## config.mk

```make
export PLATFORM = asap7
export DESIGN_NAME = debounce_sync
export DESIGN_NICKNAME = d
export VERILOG_FILES = /design/src/rtl/debounce_sync.sv
export SDC_FILE = /design/constraint.sdc
export NUM_CORES = 1
export LEC_CHECK = 0
export ABC_AREA = 1
export BUFFER_PORTS_ARGS = -buffer_cell BUFx2_ASAP7_75t_R
export CAP_MARGIN = 10
export CORE_MARGIN = 2
export CORE_UTILIZATION = 52
export CORNER = BC
export DETAILED_ROUTE_END_ITERATION = 10
export PLACE_DENSITY = 0.79
export SLEW_MARGIN = 10
export SYNTH_ARGS = -nofsm -noshare
export SYNTH_HDL_FRONTEND = slang
export SYNTH_SLANG_ARGS = --single-unit
```

## constraint.sdc

```tcl
# times in ps, capacitances in fF
create_clock -name clk -period 160 [get_ports clk]
set_input_delay 32 -clock clk [delete_from_list [all_inputs] [get_ports clk]]
set_output_delay 32 -clock clk [all_outputs]
set_load 1 [all_outputs]
```

## src/rtl/debounce_sync.sv

```systemverilog
// ---------------------------------------------------------------------------
// debounce_sync
//
// Turns a noisy asynchronous level (switch/button) into a clean, registered
// level that is safe to feed straight into an edge detector.
//
// The raw input passes through a two-flop synchronizer. A four-state FSM
// watches the synchronized sample. A new level is accepted only after
// STABLE_CYCLES consecutive samples agree. A candidate that drops out early
// is counted as a glitch in a saturating counter.
//
// Handshake: none. D is a free-running level that the consumer may sample on
// every clock. There is no valid/ready pair on this block.
//
// Parameters
//   STABLE_CYCLES  consecutive synchronized samples needed to accept a level
//                  (2..65535)
//   GLITCH_W       width of the rejected-candidate counter
//
// Ports
//   clk          rising-edge clock for all state
//   reset        synchronous, active-high reset
//   rawIn        asynchronous noisy level; feeds only the synchronizer
//   D            clean debounced level (registered)
//   settling     high while the FSM is confirming a candidate (registered)
//   glitchCount  number of rejected candidates, saturating at all-ones
// ---------------------------------------------------------------------------
module debounce_sync #(
  parameter int STABLE_CYCLES = 16,
  parameter int GLITCH_W      = 8
) (
  input  logic                clk,
  input  logic                reset,
  input  logic                rawIn,
  output logic                D,
  output logic                settling,
  output logic [GLITCH_W-1:0] glitchCount
);

  // The counter is sized to hold STABLE_CYCLES. It only ever counts up to
  // STABLE_CYCLES-1, so it can never wrap.
  localparam int CW = $clog2(STABLE_CYCLES + 1);
  localparam logic [CW-1:0]       CNT_ONE  = CW'(1);
  localparam logic [CW-1:0]       CNT_LAST = CW'(STABLE_CYCLES - 1);
  localparam logic [GLITCH_W-1:0] G_ONE    = GLITCH_W'(1);
  localparam logic [GLITCH_W-1:0] G_MAX    = '1;

  typedef enum logic [1:0] {
    STEADY_LO  = 2'd0,
    CONFIRM_HI = 2'd1,
    STEADY_HI  = 2'd2,
    CONFIRM_LO = 2'd3
  } state_t;

  // The state register is kept under a plain name so that checkers can bind
  // to it hierarchically.
  state_t        state;
  state_t        state_nx;
  logic [CW-1:0] cnt;
  logic [CW-1:0] cnt_nx;
  logic          d_nx;
  logic          glitch;

  logic s1;
  logic s2;

  // Two-flop synchronizer. Only s2 is used past this point.
  always_ff @(posedge clk) begin
    if (reset) begin
      s1 <= 1'b0;
      s2 <= 1'b0;
    end else begin
      s1 <= rawIn;
      s2 <= s1;
    end
  end

  // Next-state logic.
  // Entering a CONFIRM state loads the counter with 1, because the sample
  // that triggered the entry already counts. Confirmation happens when the
  // counter reads STABLE_CYCLES-1 and one more agreeing sample arrives. That
  // gives STABLE_CYCLES agreeing samples in total.
  always_comb begin
    state_nx = state;
    cnt_nx   = cnt;
    d_nx     = D;
    glitch   = 1'b0;
    unique case (state)
      STEADY_LO: begin
        if (s2) begin
          state_nx = CONFIRM_HI;
          cnt_nx   = CNT_ONE;
        end
      end
      CONFIRM_HI: begin
        if (!s2) begin
          state_nx = STEADY_LO;
          cnt_nx   = '0;
          glitch   = 1'b1;
        end else if (cnt == CNT_LAST) begin
          state_nx = STEADY_HI;
          cnt_nx   = '0;
          d_nx     = 1'b1;
        end else begin
          cnt_nx = cnt + CNT_ONE;
        end
      end
      STEADY_HI: begin
        if (!s2) begin
          state_nx = CONFIRM_LO;
          cnt_nx   = CNT_ONE;
        end
      end
      CONFIRM_LO: begin
        if (s2) begin
          state_nx = STEADY_HI;
          cnt_nx   = '0;
          glitch   = 1'b1;
        end else if (cnt == CNT_LAST) begin
          state_nx = STEADY_LO;
          cnt_nx   = '0;
          d_nx     = 1'b0;
        end else begin
          cnt_nx = cnt + CNT_ONE;
        end
      end
      default: begin
        state_nx = STEADY_LO;
        cnt_nx   = '0;
      end
    endcase
  end

  // State and output registers.
  // settling is registered from the next state, so it tracks the state
  // register exactly. Reset takes priority over any transition, so a
  // candidate that is abandoned by reset is never counted as a glitch.
  always_ff @(posedge clk) begin
    if (reset) begin
      state       <= STEADY_LO;
      cnt         <= '0;
      D           <= 1'b0;
      settling    <= 1'b0;
      glitchCount <= '0;
    end else begin
      state    <= state_nx;
      cnt      <= cnt_nx;
      D        <= d_nx;
      settling <= (state_nx == CONFIRM_HI) || (state_nx == CONFIRM_LO);
      if (glitch && (glitchCount != G_MAX)) begin
        glitchCount <= glitchCount + G_ONE;
      end
    end
  end

endmodule

```

=== Word level (Yosys, flattened, before mapping) ===
Cells that the tools add are included.

* Add/sub/neg operators: 2
* Equality and inequality tests: 13
* Multiplexer cells: 21
* Reductions and logical operators: 6

{| class="wikitable"
|+ Operators with widths
! kind !! number
|-
| 5-bit two-way mux || 5
|-
| 5-bit one-hot mux with 4 select lines || 1
|-
| 2-bit two-way mux || 6
|-
| 2-bit != test, second input constant || 6
|-
| 8-bit by 1-bit adder with 8-bit output, second input constant || 1
|-
| 8-bit != test, second input constant || 1
|-
| 2-bit one-hot mux with 4 select lines || 1
|-
| 2-bit equality test, second input constant || 3
|-
| 1-bit two-way mux || 6
|-
| 5-bit by 1-bit adder with 5-bit output, second input constant || 1
|-
| 5-bit by 4-bit equality test with 1-bit output, second input constant || 1
|-
| 5-bit AND reduction || 1
|-
| 2-bit by 1-bit equality test with 1-bit output, second input constant || 2
|-
| 1-bit one-hot mux with 2 select lines || 2
|-
| 2-bit logical NOT || 1
|-
| 2-bit AND reduction || 1
|-
| 2-bit nonzero test || 1
|-
| 1-bit logical AND || 1
|-
| 1-bit logical OR || 1
|}

* Flip-flop bits (word level): 19
* Bits of input ports: 3
* Output and inout port bits: 10
* Word-level logic and storage cells: 49

=== Logic depth before layout (Yosys ltp) ===
Gate-level depths: netlist of the first run.

* Depth after elaboration: 6
* Depth in mapped cells: 7
* Mapped depth without buffers: 7

=== Worst setup path before layout of the first run ===
Ideal clock, no wire load.

* Path kind: register -> register
* Start: register glitchCount[0]
* End: register glitchCount[0]
* Library setup time: 15.4 ps
* Data arrival time: 143.1 ps
* Slack: 1.5 ps
* Stages on the path, launching flop included: 7
* Buffers on the path: 0
* Period minus slack after synthesis: 158.5 ps
* Cells stage by stage: DFFHQNx1 -> NOR2x2 -> NAND2x2 -> NOR2x2 -> AOI21x1 -> OAI21x1 -> NOR2x2

* Cells in the longest elaborated chain, start to end: 2

{| class="wikitable"
|+ RTL lines
! what !! RTL line !! text
|-
| start: declaration || 37 || <nowiki>output logic [GLITCH_W-1:0] glitchCount</nowiki>
|-
| start signal: assignment || 151 || <nowiki>glitchCount <= glitchCount + G_ONE;</nowiki>
|-
| parallel branches: the longest is 2 deep, another holds 8-bit by 1-bit adder with 8-bit output || n/a ||
|}

Parallel ways; which one is timed is not known.
A chain may end at the register's enable or synchronous reset.

=== Worst setup path after layout of the first run ===
* Start: register glitchCount[4]
* End: output glitchCount[4]

No word-level cell between the ends.

==> results.ini, run 1 <==
[power_and_ir_drop]
intPower_uw = 219.9
cellPowerDensity_nw_per_um2 = 15420
combPwrFrac_pct = 7.8
irDropWorstVdd_mv = 6.977
switching_share_pct = 24.19
sequentialPowerShare_pct = 59.4
power.switching_uw = 70.17
power_leakage_uw = 0.01245
pwr-share-clk_pct = 32.8
total_power_uw = 290.0

[sta]
max_slew_margin_pct = 84.79
slew_viol_final = 0
setup_viol = 0
fmax_ghz = 6.450
period_share_pct = 96.91
worst-slew-pin-transition_ps = 48.68
setup_ws_ps = 4.951
post-route-min-period_ps = 155.0
holdWs_ps = 7.201
hold_viol_final = 0
setup_tns_ps = 0
rsz0062_at_grt = no
fin_skew_ps = 2.403

[placed_design]
io_buffers = 12
place_inst = 177
dpl.hpwl_um = 189.6
place_congestion = 0.5171
dp_slack_ps = 4.973

[clocking]
clk_pin_slew_ps = 24
clock-root-buffer = BUFx2
cts_tree = done
clock_latency_ps = 33
htreeDepth = 1
clock_sinks = 18
ctsLongestPathBuffers = 2
numCtsBuffers = 3

[grt]
grt_start_max_net_pins = 11
grt_pass1_wl_um = 406
grt_pass1_vias = 955
grt.overflow.total = 0
grt_usage_pct = 3.517

[synthesis]
synthCells = 118
synth-seq-area-share_pct = 34.65
yosysWarnings = 1
syn_nets = 121
synth_cell_types = 24
synth-seq-cells = 18
avgSynthCellArea_sq_um = 0.1284
syn_area_sq_um = 15.15

[worst_setup_path]
path_class = register to output port
reg2reg_depth = 5
reg2reg_setup_slack_ps = 7
cp.required_ps = 128
crit_path_end_kind = output port
arrival_ps = 123
worst-path-max-fanout = 4
reg2reg_from = s2
start_kind = register
r2r-end = glitchCount[0]

[routing]
drc = 0
drtIter0Drc = 3
first_pass_iters = 2
via_count = 1007
wl_um = 238
ant_nets = 0
wl_per_cell_um = 1.280
vias_per_cell = 5.414

[floorplan]
die-area_sq_um = 88.30
fp-row-count = 19
dieHeight_um = 9.397
ioPinCount = 13
die_x_um = 9.397
initial_core_util_pct = 55.80
coreArea_sq_um = 27.15

[outcome]
status = completed

[layout]
finalNetCount = 152
layout-drive-gt1-share_pct = 41.22
syn2layout_area_growth_pct = 24.15
stdcell_count = 186
fillers = 140
antenna_cells = 0

[hold_path]
min_to = s1
hp-class = primary input to register
hp-start = rawIn
hold_depth = 2

[run]
drv_cap = 0

## cells in the final DEF (no fill, tap or decap), drive strengths merged, types with 3 or more instances in the layout
cell,count
BUF,33
OA21,6
DFFHQN,18
XOR2,4
NOR3,3
NAND2,15
INV,19
OAI21,8
AND2,3
AOI21,10
NOR2,17
AND3,3
NAND3,3
## how the worst max path moves through the flow
stage | start | slack (ps) | cells past startpoint | endpoint
2_1_floorplan | glitchCount[0] | 1 | 6 | glitchCount[0]
3_3_place_gp | glitchCount[0] | 8 | 6 | glitchCount[0]
3_5_place_dp | glitchCount[0] | 5 | 6 | glitchCount[0]
4_1_cts | glitchCount[2] | 2 | 3 | glitchCount[2]
5_1_grt | glitchCount[2] | 0.04 | 3 | glitchCount[2]
6_report | glitchCount[4] | 5 | 3 | glitchCount[4]
## synthesized netlist by cell type
master	number	share of area (%)
DFFHQNx1	18	35
INVx3	1	0.48
AND2x2	2	1.2
AO21x1	1	0.58
BUFx3	2	1.2
INVx2	2	0.77
NOR2x1	13	7.5
BUFx2	1	0.48
OA21x2	6	4.0
XOR2x2	4	4.2
NAND2x1	13	7.5
AOI21x1	10	7.7
NOR3x1	3	3.2
INVx1	16	4.6
OR4x1	1	0.67
XNOR2x1	1	1.2
AND4x2	2	1.5
AND2x4	1	0.96
AND3x1	3	1.7
OAI21x1	8	6.2
NAND2x2	2	1.9
NOR2x2	4	3.8
OA211x2	1	0.77
NAND3x1	3	3.2
## area by class of cell
type | count | area [sq um] | area share, %
multi-input combinational | 78 | 8.763 | 46.59
sequential | 18 | 5.249 | 27.91
timing repair buffer | 29 | 2.420 | 12.87
tap | 38 | 1.108 | 5.891
inverter | 19 | 0.9331 | 4.961
clock buffer | 4 | 0.3353 | 1.783
## flip-flops by register name, summed over array words and instances (netlist names)
register	count
state	1
settling	1
D	1
s2	1
cnt	5
glitchCount	8
s1	1
## metal layers
metal / vias up / GRT usage [%] / routed length [um]
M7: - / 0 / 0
M6: 0 / 0 / 0
M5: 0 / 1.441 / 7
M4: 10 / 2.020 / 23
M3: 43 / 6.720 / 116
M2: 522 / 7.022 / 91
M1: 432 / - / -
## what timing repair did
item	CTS	global route
setup buffers	2	3
hold buffers	0	0
pin swaps	0	1
setup endpoints to repair	2	10
gates resized for setup	0	3
## power by group through the flow
stage | clock network [uW] | registers, uW | logic [uW]
finish | 95.1 | 172 | 22.6
global route | 103 | 173 | 23.8
CTS | 97.2 | 172 | 22.6
detailed placement | 0 | 179 | 21.9
global placement | 0 | 179 | 21.6
floorplan | 0 | 179 | 17.2
## cell families (layout without fill, tap and decap cells)
group                  count (synthesis)  in the layout  share of synthesized area, %
AND/OR/NAND/NOR                       47             47                         33.21
AO/OA/AOI/OAI                         26             26                         19.25
flip-flops                            18             18                         34.65
buffers and inverters                 22             52                         7.507
XOR/XNOR                               5              5                         5.390
## worst max-delay path, stage by stage (launching register included)
cell and delay, ps:
DFFHQNx1 47, BUFx3 22, INVx1 7, BUFx2 13
## stage by stage
stage	utilization [%]	area, sq um
6_report	69.28	18.81
5_1_grt	69.28	18.81
4_1_cts	67.94	18.44
3_5_place_dp	66.06	17.93
3_3_place_gp	66.06	17.93
2_1_floorplan	-	15.15
No activity file was read; power rests on OpenSTA's default activity.
==> run 2: changes to the inputs <==
--- a/config.mk
+++ b/config.mk
@@ -9,10 +9,10 @@
 export BUFFER_PORTS_ARGS = -buffer_cell BUFx2_ASAP7_75t_R
 export CAP_MARGIN = 10
 export CORE_MARGIN = 2
-export CORE_UTILIZATION = 52
+export CORE_UTILIZATION = 55
 export CORNER = BC
 export DETAILED_ROUTE_END_ITERATION = 10
-export PLACE_DENSITY = 0.79
+export PLACE_DENSITY = 0.82
 export SLEW_MARGIN = 10
 export SYNTH_ARGS = -nofsm -noshare
 export SYNTH_HDL_FRONTEND = slang
==> constraint.sdc (replaced) <==
# times in ps, capacitances in fF
create_clock -name clk -period 155 [get_ports clk]
set_input_delay 31 -clock clk [delete_from_list [all_inputs] [get_ports clk]]
set_output_delay 31 -clock clk [all_outputs]
set_load 1 [all_outputs]
==> run 2 against run 1 <==
Worst hold slack got worse by 1.2 ps; routed wire length grew 6.7%; critical endpoint is now glitchCount[0]; critical path type unchanged; global-route usage grew 0.18 points; critical path depth unchanged.
==> results.ini, run 2 (same netlist as run 1, synthesis figures left out) <==
[routing]
wl_per_cell_um = 1.344
vias_per_cell = 5.519
ant_nets = 0
via_count = 1043
wl_um = 254
first_pass_iters = 2
drc = 0
drtIter0Drc = 13

[sta]
setup_ws_ps = 2.072
hold_viol_final = 0
fmax_ghz = 6.539
setup_viol = 0
slew_viol_final = 0
worst-slew-pin-transition_ps = 49.76
post-route-min-period_ps = 152.9
rsz0062_at_grt = yes
period_share_pct = 98.66
max_slew_margin_pct = 84.45
setup_tns_ps = 0
fin_skew_ps = 2.317

[placed_design]
io_buffers = 12
place_congestion = 0.5190
dpl.hpwl_um = 199.1
dp_slack_ps = 4.179

[floorplan]
dieHeight_um = 9.248
die_x_um = 9.248
coreArea_sq_um = 25.19
die-area_sq_um = 85.53
initial_core_util_pct = 60.13
fp-row-count = 18
ioPinCount = 13

[worst_setup_path]
cp.required_ps = 124
reg2reg_setup_slack_ps = 4
arrival_ps = 122
start_kind = register
reg2reg_from = glitchCount[0]
cp_top_family = flip-flops
critPathMaxStageDelay_ps = 46
cp_cell_sequence = BUFx3 > INVx2 > BUFx2
cp_num_buf_inv = 3
path_class = register to output port
crit_path_end_kind = output port
worst-path-max-fanout = 3
reg2reg_depth = 7
r2r-end = glitchCount[2]
cpMaxStageDelayCell = DFFHQNx2

[outcome]
status = completed

[clocking]
clock_sinks = 18
htreeDepth = 1
ctsLongestPathBuffers = 2
numCtsBuffers = 3
clk_pin_slew_ps = 24
clock_latency_ps = 34
cts_tree = done
cts_hold_buf = 0
clock-root-buffer = BUFx2

[power_and_ir_drop]
total_power_uw = 302.0
cellPowerDensity_nw_per_um2 = 15770
power_leakage_uw = 0.01315
irDropWorstVdd_mv = 7.187

[hold_path]
hp-class = primary input to register
hold_depth = 2
min_to = s1
hp-start = rawIn

[layout]
mostFrequentLayoutCells = 22 x BUFx3, 17 x DFFHQNx1, 15 x BUFx2, 13 x NAND2x1, 13 x NOR2x1
finalNetCount = 157
layout-drive-gt1-share_pct = 44.44
top_register = glitchCount
syn2layout_area_growth_pct = 26.46
top_regs = glitchCount x8, cnt x5
antenna_cells = 0
largest_reg_flops = 8
final_common_cell = BUFx3

[grt]
grt_start_max_net_pins = 11
grt_pass1_vias = 987
grt.overflow.total = 0
grt_usage_pct = 3.695
grt_pass1_wl_um = 420

[run]
drv_cap = 0

==> run 2: power by group <==
group	switching (uW)	leakage (uW)	total (uW)	internal, uW
clock	58.1	0.000217	99.9	41.8
sequential	1.98	0.00300	178	176
combinational	14.3	0.00993	24.2	9.90
==> run 2: metrics by stage <==
step | area [sq um] | cells | hold slack [ps] | utilization [%]
after CTS | 18.78 | 185 | 6.351 | 74.54
after floorplan | 15.16 | 118 | 32.84 | -
after global routing | 19.16 | 189 | 4.386 | 76.04
after global placement | 18.15 | 178 | 33.45 | 72.05
after detailed placement | 18.15 | 178 | 33.81 | 72.05
final | 19.16 | 189 | 5.966 | 76.04
==> run 2: worst register-to-register path: stages (launching register included) <==
cell and delay, ps:
DFFHQNx2 45, BUFx3 16, NOR2x2 10, NAND2x2 12, NOR2x2 11, AOI21x1 27
NAND2x1 13, AOI21x1 10
==> run 2: per-layer routing <==
layer / wire, um / GRT usage, %
M2: 99 / 7.429
M6: 0 / 0
M3: 129 / 7.314
M5: 4 / 0.9896
M4: 20 / 2.281
M7: 0 / 0
==> run 2: layout make-up <==
type                    count  area (sq um)
clock buffers               4        0.3353
fillers                   132         6.036
inverters                  19        0.9477
multi-input cells          78         8.763
flip-flops and latches     18         5.263
well taps                  36         1.050
repair buffers             34         2.799
==> run 2: worst max path at each step <==
stage                   startpoint        endpoint  slack, ps  cells past startpoint
floorplan                       s2  glitchCount[0]         -3                      5
global placement                s2  glitchCount[0]          5                      5
detailed placement  glitchCount[0]  glitchCount[0]          4                      6
CTS                 glitchCount[0]  glitchCount[3]       -0.2                      7
global route        glitchCount[0]  glitchCount[0]         -2                      3
finish              glitchCount[0]  glitchCount[0]          2                      3
==> run 2: what timing repair did <==
item / 4_1_cts / 5_1_grt
setup endpoints to repair: 4 / 10
gates resized for setup: 2 / 2
setup buffers: 3 / 4
endpoints found under the hold margin: 0 / 0
pin swaps: 0 / 7
